### config.mk
export PLATFORM = ihp-sg13g2
export DESIGN_NAME = imem_loader
export DESIGN_NICKNAME = d
export VERILOG_FILES = /design/src/rtl/mips_pkg.sv /design/src/rtl/word_assembler.sv /design/src/rtl/imem_loader.sv
export SDC_FILE = /design/constraint.sdc
export NUM_CORES = 1
export LEC_CHECK = 0
export BUFFER_PORTS_ARGS = -buffer_cell sg13g2_buf_2
export CAP_MARGIN = 20
export CORE_MARGIN = 25
export CORE_UTILIZATION = 53
export DETAILED_ROUTE_END_ITERATION = 10
export PLACE_DENSITY = 0.76
export SETUP_SLACK_MARGIN = 0.4
export SYNTH_ARGS = -nofsm -noshare
export SYNTH_HDL_FRONTEND = slang
export SYNTH_SLANG_ARGS = --single-unit
### constraint.sdc
create_clock -name clk -period 3.35 [get_ports clk]
set_clock_uncertainty 0.15 [all_clocks]
set_input_delay 0.67 -clock clk [delete_from_list [all_inputs] [get_ports clk]]
set_output_delay 0.67 -clock clk [all_outputs]
set_load 0.03 [all_outputs]
### src/rtl/mips_pkg.sv
// Shared definitions for the MIPS boot path: loader state encoding and
// default instruction-memory geometry.
package mips_pkg;

  localparam int DEF_IMEM_WORDS = 256;
  localparam int DEF_ADDR_W     = 10;
  localparam int HDR_BYTES      = 2;

  typedef enum logic [2:0] {
    ST_IDLE,
    ST_HDR_HI,
    ST_HDR_LO,
    ST_DATA,
    ST_CSUM,
    ST_DONE,
    ST_ERR
  } loader_state_t;

endpackage

### src/rtl/word_assembler.sv
// Packs a big-endian byte stream into 32-bit words; flags the cycle in which
// the fourth byte of a word arrives.
module word_assembler (
  input  logic        clk,
  input  logic        reset_n,
  input  logic        clear,
  input  logic        shift_en,
  input  logic [7:0]  byte_in,
  output logic        word_valid,
  output logic [31:0] word
);

  logic [23:0] shift_q;
  logic [1:0]  count_q;

  // NOTE: sequential state is written with non-blocking assignments only, so
  // every flop samples pre-edge values regardless of process ordering.
  always_ff @(posedge clk or negedge reset_n) begin
    if (!reset_n) begin
      shift_q <= '0;
      count_q <= '0;
    end else if (clear) begin
      shift_q <= '0;
      count_q <= '0;
    end else if (shift_en) begin
      shift_q <= {shift_q[15:0], byte_in};
      count_q <= count_q + 2'd1;
    end
  end

  // The word is presented together with its last byte so the parent can
  // register it in the same edge that accepts that byte.
  assign word_valid = shift_en && (count_q == 2'd3);
  assign word       = {shift_q, byte_in};

endmodule

### src/rtl/imem_loader.sv
// Boot loader: parses a length-prefixed byte stream, writes instruction words
// into instruction memory and verifies a trailing XOR checksum.
module imem_loader
  import mips_pkg::*;
#(
  parameter int IMEM_WORDS = DEF_IMEM_WORDS,
  parameter int ADDR_W     = DEF_ADDR_W
) (
  input  logic              clk,
  input  logic              reset_n,
  input  logic              start,
  input  logic              in_valid,
  input  logic [7:0]        in_data,
  output logic              in_ready,
  output logic              imem_we,
  output logic [ADDR_W-1:0] imem_addr,
  output logic [31:0]       imem_wdata,
  output logic              busy,
  output logic              load_done,
  output logic              load_err,
  output logic              core_reset,
  output logic [15:0]       words_loaded
);

  loader_state_t state_q, state_d;

  logic [15:0] count_q;
  logic [7:0]  xor_q;
  logic        accept;
  logic        start_ok;
  logic        word_valid;
  logic [31:0] word;
  logic [15:0] hdr_count;

  assign in_ready  = (state_q == ST_HDR_HI) || (state_q == ST_HDR_LO) ||
                     (state_q == ST_DATA)   || (state_q == ST_CSUM);
  assign busy      = in_ready;
  assign accept    = in_valid && in_ready;
  // A start pulse during a load must not disturb it.
  assign start_ok  = start && !busy;
  assign hdr_count = {count_q[15:8], in_data};

  assign load_done  = (state_q == ST_DONE);
  assign load_err   = (state_q == ST_ERR);
  assign core_reset = (state_q != ST_DONE);

  word_assembler u_asm (
    .clk        (clk),
    .reset_n    (reset_n),
    .clear      (start_ok),
    .shift_en   (accept && (state_q == ST_DATA)),
    .byte_in    (in_data),
    .word_valid (word_valid),
    .word       (word)
  );

  always_ff @(posedge clk or negedge reset_n) begin
    if (!reset_n) state_q <= ST_IDLE;
    else          state_q <= state_d;
  end

  // NOTE: next state gets a default before the case so no path leaves it
  // unassigned, which would otherwise infer a latch.
  always_comb begin
    state_d = state_q;
    unique case (state_q)
      ST_IDLE, ST_DONE, ST_ERR:
        if (start) state_d = ST_HDR_HI;
      ST_HDR_HI:
        if (accept) state_d = ST_HDR_LO;
      ST_HDR_LO:
        if (accept) begin
          if (hdr_count > 16'(IMEM_WORDS)) state_d = ST_ERR;
          else if (hdr_count == 16'd0)     state_d = ST_CSUM;
          else                             state_d = ST_DATA;
        end
      ST_DATA:
        if (word_valid && (words_loaded + 16'd1 == count_q)) state_d = ST_CSUM;
      ST_CSUM:
        if (accept) state_d = (in_data == xor_q) ? ST_DONE : ST_ERR;
      default: state_d = ST_IDLE;
    endcase
  end

  always_ff @(posedge clk or negedge reset_n) begin
    if (!reset_n) begin
      count_q      <= '0;
      xor_q        <= '0;
      words_loaded <= '0;
      imem_we      <= 1'b0;
      imem_addr    <= '0;
      imem_wdata   <= '0;
    end else begin
      imem_we <= 1'b0;
      if (start_ok) begin
        xor_q        <= '0;
        words_loaded <= '0;
      end
      if (accept && (state_q != ST_CSUM)) xor_q <= xor_q ^ in_data;
      if (accept && (state_q == ST_HDR_HI)) count_q[15:8] <= in_data;
      if (accept && (state_q == ST_HDR_LO)) count_q[7:0]  <= in_data;
      if (word_valid) begin
        imem_we      <= 1'b1;
        imem_addr    <= {words_loaded[ADDR_W-3:0], 2'b00};
        imem_wdata   <= word;
        words_loaded <= words_loaded + 16'd1;
      end
    end
  end

endmodule
=== Word-level counts from Yosys, hierarchy flattened ===
Cells that the tools add are included.

* Reduce and logical (&&, ||, !) cells: 19
* Multiply operators: 0
* Eq/ne operators: 16
* Div/mod/pow operators: 0
* Mux-type cells: 18
* $lt $le $gt $ge: 1
* Shifts and indexed selects: 0
* Add/subtract/negate cells: 2
* Bitwise logic cells: 1

{| class="wikitable"
|+ Operators by type and width
! operator !! number
|-
| $mux 24 || 2
|-
| $mux 16 || 2
|-
| $mux 3 || 7
|-
| $add 16x1->16 const B || 1
|-
| $eq 16x16->1 || 1
|-
| $gt 16x9->1 const B || 1
|-
| $logic_not 16->1 || 1
|-
| $mux 8 || 2
|-
| $pmux 3 s5 || 1
|-
| $eq 3x3->1 const B || 3
|-
| $eq 8x8->1 || 1
|-
| $logic_and 1x1->1 || 8
|-
| $ne 2x2->1 const B || 4
|-
| $xor 8x8->8 || 1
|-
| $eq 3x2->1 const B || 2
|-
| $mux 2 || 3
|-
| $ne 3x3->1 const B || 2
|-
| $reduce_bool 2->1 || 3
|-
| $reduce_and 5->1 || 1
|-
| $eq 3x1->1 const B || 1
|-
| $logic_not 3->1 || 1
|-
| $logic_or 1x1->1 || 3
|-
| $reduce_or 3->1 || 1
|-
| $add 2x1->2 const B || 1
|-
| 4 further kinds || 4
|}

* ROM bits: 0
* Input bits: 12
* Bits in latches: 0
* Flip-flop bits (word level): 110
* Bits in writable memories: 0
* Output and inout bits: 64
* Memories kept: 0
* Word-level logic and storage cells: 67

=== Logic depth before layout (Yosys ltp) ===
Gate-level depths: netlist of the first run.

* Depth after elaboration: 10
* Gate-level depth with buffers: 13
* Mapped depth without buffers: 8

=== Cells and area by module ===
A second synthesis of the first run with hierarchy kept.

* Cell total of the unflattened synthesis: 548
* Area total of the unflattened synthesis: 10525.3 um^2

{| class="wikitable"
|+ Modules (own cells, without submodules)
! module !! cells an instance !! area each (um^2) !! times used !! sequential area each (um^2)
|-
| imem_loader || 426 || 8101.3 || 1 || 4115.1
|-
| word_assembler || 122 || 2424.0 || 1 || 1273.7
|}

=== Worst setup path before layout of the first run ===
Ideal clock, no wire load.

* Kind: input port to flip-flop
* Start point: input in_valid
* End point: register count_q[8]
* Required time: 3.081 ns
* Arrival time: 1.780 ns
* Setup time: 0.119 ns
* Path slack: 1.301 ns
* Buffers on the path: 3
* Cell stages on the path: 11
* Cells stage by stage: nand2b_1 > nor2b_1 > buf_2 > nand3_1 > nor3_1 > nand4_1 > o21ai_1 > buf_2 > nand3_1 > buf_4 > mux2_1

* Longest elaborated chain between the ends: 2

{| class="wikitable"
|+ RTL lines
! element !! line !! text
|-
| start, declared || imem_loader.sv:12 || <nowiki>input logic in_valid,</nowiki>
|-
| $logic_and 1x1->1 || imem_loader.sv:38 || <nowiki>assign accept = in_valid && in_ready;</nowiki>
|-
| $logic_and 1x1->1 || imem_loader.sv:100 || <nowiki>if (accept && (state_q == ST_HDR_HI)) count_q[15:8] <= in_data;</nowiki>
|-
| end signal, assigned || imem_loader.sv:100 ||
|-
| end, declared || imem_loader.sv:27 || <nowiki>logic [15:0] count_q;</nowiki>
|}

Every way passes these cells.
A chain may end at the register's enable or synchronous reset.

==> results.toml, run 1 <==
[die]
floorplan.core_area_mm2 = 0.0180
floorplan.initialDensity_pct = 55.2
taps = 0
die_height_um = 187
floorplan.die_area_mm2 = 0.0350
core.rowCount = 35
num_io_pins = 76
die-width_um = 187

[synth]
post_synth_num_cell_types = 34
syn_inst = 548
syn-mean-instance-area_um2 = 18.2
synth_top_flop_cell = "sg13g2_dfrbpq_1"
netlist.area_leader.share_pct = 54.1
ys_warn_count = 1
total_of_flip_flops_plus_latches_after_synthesis = 110
synth.yosys.seq_area_share_pct = 54.1
netlist_area_mm2 = 0.00996
synth.area.top_cells = "sg13g2_dfrbpq_1 (54%), sg13g2_mux2_1 (10%), sg13g2_o21ai_1 (7.0%), sg13g2_nand2_1 (5.5%), sg13g2_nor2_1 (2.8%)"
synth.largest_area_cell = "sg13g2_dfrbpq_1"

[place]
placedInstanceArea_mm2 = 0.0105
place.detailed.hpwl_um = 14400
numPortBuffers = 73
finalWeightedCongestion = 0.524
detailedPlace.worstSlack_ns = 0.646

[global_route]
pin_count_of_the_biggest_net_entering_global_routing = 17
via_count_of_the_first_global_routing_pass = 4245
antenna_found_initial = 0
groute.usage.overall_pct = 7.23
grt.overflow.total = 0
global_route_wire_length_before_repair_um = 28900

[worst_setup_path]
setup.worst_path.start = "words_loaded[0]$_DFFE_PN0P_"
critPathMaxFanout = 8
critPathRequiredTime_ns = 3.41
path_class = "register to register"
regToRegStartpoint = "words_loaded[0]$_DFFE_PN0P_"
setup.worst_path.start_class = "register"
crit_arrival_ns = 2.74
crit_path_end_kind = "register"

[clock_tree]
h-tree-depth = 4
postCtsHoldBufs = 0
clock-sinks = 110
post_cts_clock_slew_at_the_launch_and_capture_registers_of_the_worst_setup_and_hold_paths_ns = 0.04
tritoncts.num_buffers = 17
postCtsSetupRepairBufs = 0
cts_root_buffer = "sg13g2_buf_4"
clock_tree_from_tritoncts = "built"
clkLatencyLatePin_ns = 0.33
clk_path_buf_depth = 2
cts-resized-gates = 0

[sta]
maxSlewViolCount = 0
period_minus_slack_ns = 2.67
worst_slew_pin_slew_ns = 0.411
grt_setup_unrepaired = "no"
fmax_ghz = 0.374
finalHoldViolations = 0
totalNegativeSetupSlack_ns = 0
layout_worst_path_cycle_share_pct = 79.8
fanout_violations = 1
setup_viol = 0
timing.final.ws_setup_ns = 0.678
worst_slew_margin_rel_pct = 83.6

[final_layout]
finalNetCount = 656
layout_common_cells = "sg13g2_dfrbpq_1 (110), sg13g2_o21ai_1 (77), sg13g2_nand2_1 (75)"
most_frequent_standard_cell_in_the_layout_excluding_fill_and_tap_cells = "sg13g2_dfrbpq_1"
post_route_cells_drive_above_1_share_pct = 14.9
insertedDiodeCount = 0
post-route-cell-area_mm2 = 0.0109
syn_to_final_growth_pct = 9.44

[route]
postRouteWirelength_um = 18600
viasPerCell = 6.41
post_detailed_route_wirelength_per_cell_um = 28.9
antenna_left = 0
vias = 4128
drcViolationCount = 0
number_of_drc_markers_after_the_initial_detailed_route_iteration = 189
drt_first_pass_iters = 4

[power]
power.density_cell_area_mw_per_mm2 = 350
leakage_uw = 0.509
vdd_drop_max_uv = 8610

[run]
drv.max_cap_violation_count = 0

[worst_hold_path]
hold_path_startpoint = "imem_addr[5]$_DFFE_PN0P_"
worst_hold_path_type = "register to register"

[status]
outcome = "complete, but fails checks"
violations = "max-fanout violations"
-- cell usage after synthesis (8+ instances only) --
library cell,instances
sg13g2_nor2_1,38
sg13g2_a21oi_1,12
sg13g2_o21ai_1,77
sg13g2_mux2_1,56
sg13g2_nor3_1,8
sg13g2_buf_4,8
sg13g2_dfrbpq_1,110
sg13g2_buf_1,29
sg13g2_xnor2_1,16
sg13g2_nand3_1,15
sg13g2_buf_2,8
sg13g2_nand2_1,75
sg13g2_nand2b_1,8
sg13g2_inv_1,17
-- critical path, cell delays in order (launching register included) --
cell and delay (ns):
sg13g2_dfrbpq_1 0.27, sg13g2_nand3_1 0.31, sg13g2_buf_1 0.24, sg13g2_nor2_1 0.25, sg13g2_mux2_1 0.23, sg13g2_a22oi_1 0.11
sg13g2_nand4_1 0.16, sg13g2_o21ai_1 0.26, sg13g2_nand3_1 0.18, sg13g2_buf_1 0.21, sg13g2_mux2_1 0.18
-- stage by stage --
| stage | power (uW) | utilization (%) | hold slack [ns] | cells |
|---|---|---|---|---|
| global route | 3990 | 60.4 | 0.165 | 644 |
| detailed placement | 3180 | 58.2 | 0.133 | 625 |
| CTS | 3830 | 60.4 | 0.145 | 644 |
| finish | 3820 | 60.4 | 0.138 | 644 |
| global placement | 3130 | 58.2 | 0.129 | 625 |
| floorplan | 2940 | - | 0.122 | 549 |
-- flip-flops by register name, indices dropped and copies added, names as in the netlist --
signal	cells
xor_q	8
state_q	3
imem_we	1
words_loaded	16
u_asm.shift_q	24
u_asm.count_q	2
imem_addr	8
count_q	16
imem_wdata	32
-- final cells by class --
class / count / area [um^2]
Tie cell: 2 / 14.5
Timing Repair Buffer: 126 / 1050
Sequential cell: 110 / 5390
Inverter: 18 / 103
Fill cell: 913 / 7130
Clock inverter: 2 / 10.9
Clock buffer: 17 / 392
Multi-Input combinational cell: 369 / 3940
-- power breakdown --
part	total, uW	switching [uW]	internal [uW]
registers	2360	172	2190
logic	802	456	346
clock network	660	297	362
total	3820	925	2890
-- path summary, 6_finish.rpt --
| kind | endpoint | slack [ns] | depth (start not counted) |
|---|---|---|---|
| setup / recovery | count_q[15]$_DFFE_PN0P_ | 0.68 | 10 |
| hold / removal | imem_addr[5]$_DFFE_PN0P_ | 0.14 | 2 |
| setup reg to reg | count_q[15]$_DFFE_PN0P_ | 0.68 | 10 |
| hold reg to reg | imem_addr[5]$_DFFE_PN0P_ | 0.14 | 2 |
| max in group asynchronous | imem_addr[2]$_DFFE_PN0P_ | 1.90 | 4 |
| min in group asynchronous | xor_q[7]$_DFFE_PN0P_ | 0.43 | 1 |
-- layer usage --
layer | global-route usage (%) | routed length, um
Metal2 | 18.8 | 10200
Metal5 | 0 | 0
Metal3 | 10.9 | 7950
Metal4 | 0.0389 | 519
-- cell families after synthesis --
family / count (synthesis) / synth area share [%]
compound gates: 98 / 9.25
simple gates: 192 / 16.8
mux: 56 / 10.2
other cells: 1 / 0.0729
buf+inv: 68 / 6.23
xor+xnor: 23 / 3.35
flops: 110 / 54.1
Power figures use the tool's default switching activity.
==> run 2: changes to the inputs <==
- CORE_UTILIZATION: 53 -> 52
- PLACE_DENSITY: 0.76 -> 0.78
- clock period: 3.35 -> 2.2 ns (I/O delays scaled with it)
==> run 2 against run 1 <==
Net effect: the flow still finishes with violations (max-fanout violations); sequential power increased by 52%; sequential cell count unchanged; sequential share of layout area decreased by 1.6 points; global-route usage decreased by 0.060 points; final cell count increased by 6.7%; cell area increased by 3.7%; register-to-register slack got worse by 0.30 ns; worst hold slack improved by 0.0029 ns; clock-buffer cell count increased by 11; via count increased by 4.1%; combinational power increased by 56%; non-clock buffer count increased by 32; largest power group unchanged.
==> results.toml, run 2 (synthesis gave the netlist of run 1 again) <==
[worst_hold_path]
whs_path_depth = 2
worst_hold_path_type = "register to register"

[worst_setup_path]
critPathRequiredTime_ns = 2.28
cell_family_contributing_the_most_delay_on_the_critical_path = "simple AND/OR/NAND/NOR gates"
crit_arrival_ns = 1.90
cp_slowest_stage_delay_ns = 0.20
critPathBufInv = 3
critPathMaxFanout = 8
critPathSlowestCell = "sg13g2_dfrbpq_2"
crit_path_cell_trace = "nand3_1 -> buf_4 -> buf_1 -> nor3_2 -> xnor2_1 -> and3_1 -> o21ai_1 -> o21ai_1 -> nand3_1 -> buf_4 -> mux2_1"
path_class = "register to register"
setup.worst_path.start_class = "register"
crit_path_end_kind = "register"
r2r_cells = 11
path_depth = 11

[global_route]
global_route_wire_length_before_repair_um = 29900
via_count_of_the_first_global_routing_pass = 4371
groute.usage.overall_pct = 7.17
pin_count_of_the_biggest_net_entering_global_routing = 17
antenna_found_initial = 0
grt.overflow.total = 0

[sta]
worst_slew_margin_rel_pct = 85.1
grt_setup_unrepaired = "yes"
finalHoldViolations = 0
period_minus_slack_ns = 1.83
worst_slew_pin_slew_ns = 0.375
hold_ws_ns = 0.141
totalNegativeSetupSlack_ns = 0
fmax_ghz = 0.547
setup_viol = 0
maxSlewViolCount = 0
fanout_violations = 1
layout_worst_path_cycle_share_pct = 83.0
timing.final.ws_setup_ns = 0.373

[final_layout]
most_frequent_standard_cell_in_the_layout_excluding_fill_and_tap_cells = "sg13g2_dfrbpq_1"
insertedDiodeCount = 0
largest_reg_flops = 32
syn_to_final_growth_pct = 13.5
reg_top3 = "imem_wdata (32), u_asm.shift_q (24)"
finalNetCount = 688
layout_common_cells = "sg13g2_dfrbpq_1 (98), sg13g2_buf_2 (83), sg13g2_buf_1 (82)"
post_route_cells_drive_above_1_share_pct = 18.5
registers.top_by_ff_count = "imem_wdata"
num-fill-cells = 942

[route]
dr_wl_metal3_um = 7940
antenna_left = 0
drcViolationCount = 0
number_of_drc_markers_after_the_initial_detailed_route_iteration = 308
drt_first_pass_iters = 4
post_detailed_route_wirelength_per_cell_um = 27.5
postRouteWirelength_um = 18900
viasPerCell = 6.25
vias = 4297
metal4_length_um = 549
routedLengthmetal2_um = 10400

[run]
drv.max_cap_violation_count = 0

[die]
num_io_pins = 76
taps = 0
die-width_um = 188
die_height_um = 188
floorplan.core_area_mm2 = 0.0187
core.rowCount = 36
floorplan.initialDensity_pct = 53.1
floorplan.die_area_mm2 = 0.0355

[clock_tree]
post_cts_clock_slew_at_the_launch_and_capture_registers_of_the_worst_setup_and_hold_paths_ns = 0.04
clock_tree_from_tritoncts = "built"
tritoncts.num_buffers = 17
h-tree-depth = 4
clk_path_buf_depth = 2
cts_root_buffer = "sg13g2_buf_4"
clock-sinks = 110
clkLatencyLatePin_ns = 0.34

[power]
vdd_drop_max_uv = 5100
post-layout-total-power_uw = 5930
leakage_uw = 0.534
power.density_cell_area_mw_per_mm2 = 524

[place]
detailedPlace.worstSlack_ns = 0.140
finalWeightedCongestion = 0.511
numPortBuffers = 73
place.detailed.hpwl_um = 14300

[status]
violations = "max-fanout violations"
outcome = "complete, but fails checks"
==> run 2: cell count changes in the layout (fill, tap and decap cells not counted), sizes merged <==
cell,change
buf,+43
==> run 2: timing repair <==
action	in CTS	in global routing
endpoints found under the hold margin	0	0
setup buffers	20	2
gates resized for setup	11	4
setup endpoints to repair	18	21
pin swaps	10	4
hold buffers	0	0
==> run 2: tightest hold or removal path: stages (launching register included) <==
cell and delay (ns):
sg13g2_dfrbpq_1 0.18, sg13g2_nand2_1 0.04, sg13g2_o21ai_1 0.04
==> run 2: cell type report <==
| class | count | area (um^2) | area share [%] |
|---|---|---|---|
| Sequential cell | 110 | 5410 | 47.9 |
| Multi-Input combinational cell | 369 | 3960 | 35.1 |
| Timing Repair Buffer | 158 | 1330 | 11.7 |
| Clock buffer | 28 | 472 | 4.17 |
| Inverter | 18 | 103 | 0.915 |
| Tie cell | 2 | 14.5 | 0.128 |
| Clock inverter | 2 | 10.9 | 0.0963 |
==> run 2: per-layer routing <==
metal   share of wire [%]  vias up  GRT usage (%)
Metal5                  0        -              0
Metal4                2.9        0         0.0494
Metal3                 42      106           10.4
Metal2                 55     1978           19.2
Metal1                  -     2213              -
==> run 2: stage by stage <==
step | utilization, % | instances | area [um^2]
CTS | 60.1 | 685 | 11300
finish | 60.3 | 687 | 11300
global placement | 56.6 | 635 | 10600
detailed placement | 56.6 | 635 | 10600
global route | 60.3 | 687 | 11300
floorplan | - | 549 | 10000
==> run 2: report_power, final <==
group	total [uW]	switching [uW]	internal (uW)
Clock	1090	484	608
Sequential	3580	256	3330
Combinational	1250	702	546
Total	5930	1440	4480
==> run 2: final timing paths <==
| path | from | end | slack [ns] |
|---|---|---|---|
| worst max register to register | words_loaded[2]$_DFFE_PN0P_ | count_q[9]$_DFFE_PN0P_ | 0.37 |
| worst min-delay path | imem_addr[4]$_DFFE_PN0P_ | imem_addr[4]$_DFFE_PN0P_ | 0.14 |
| worst max-delay path | words_loaded[2]$_DFFE_PN0P_ | count_q[9]$_DFFE_PN0P_ | 0.37 |
| min in group asynchronous | reset_n | words_loaded[2]$_DFFE_PN0P_ | 0.34 |
| worst min register to register | imem_addr[4]$_DFFE_PN0P_ | imem_addr[4]$_DFFE_PN0P_ | 0.14 |
| max in group asynchronous | reset_n | words_loaded[12]$_DFFE_PN0P_ | 1.17 |
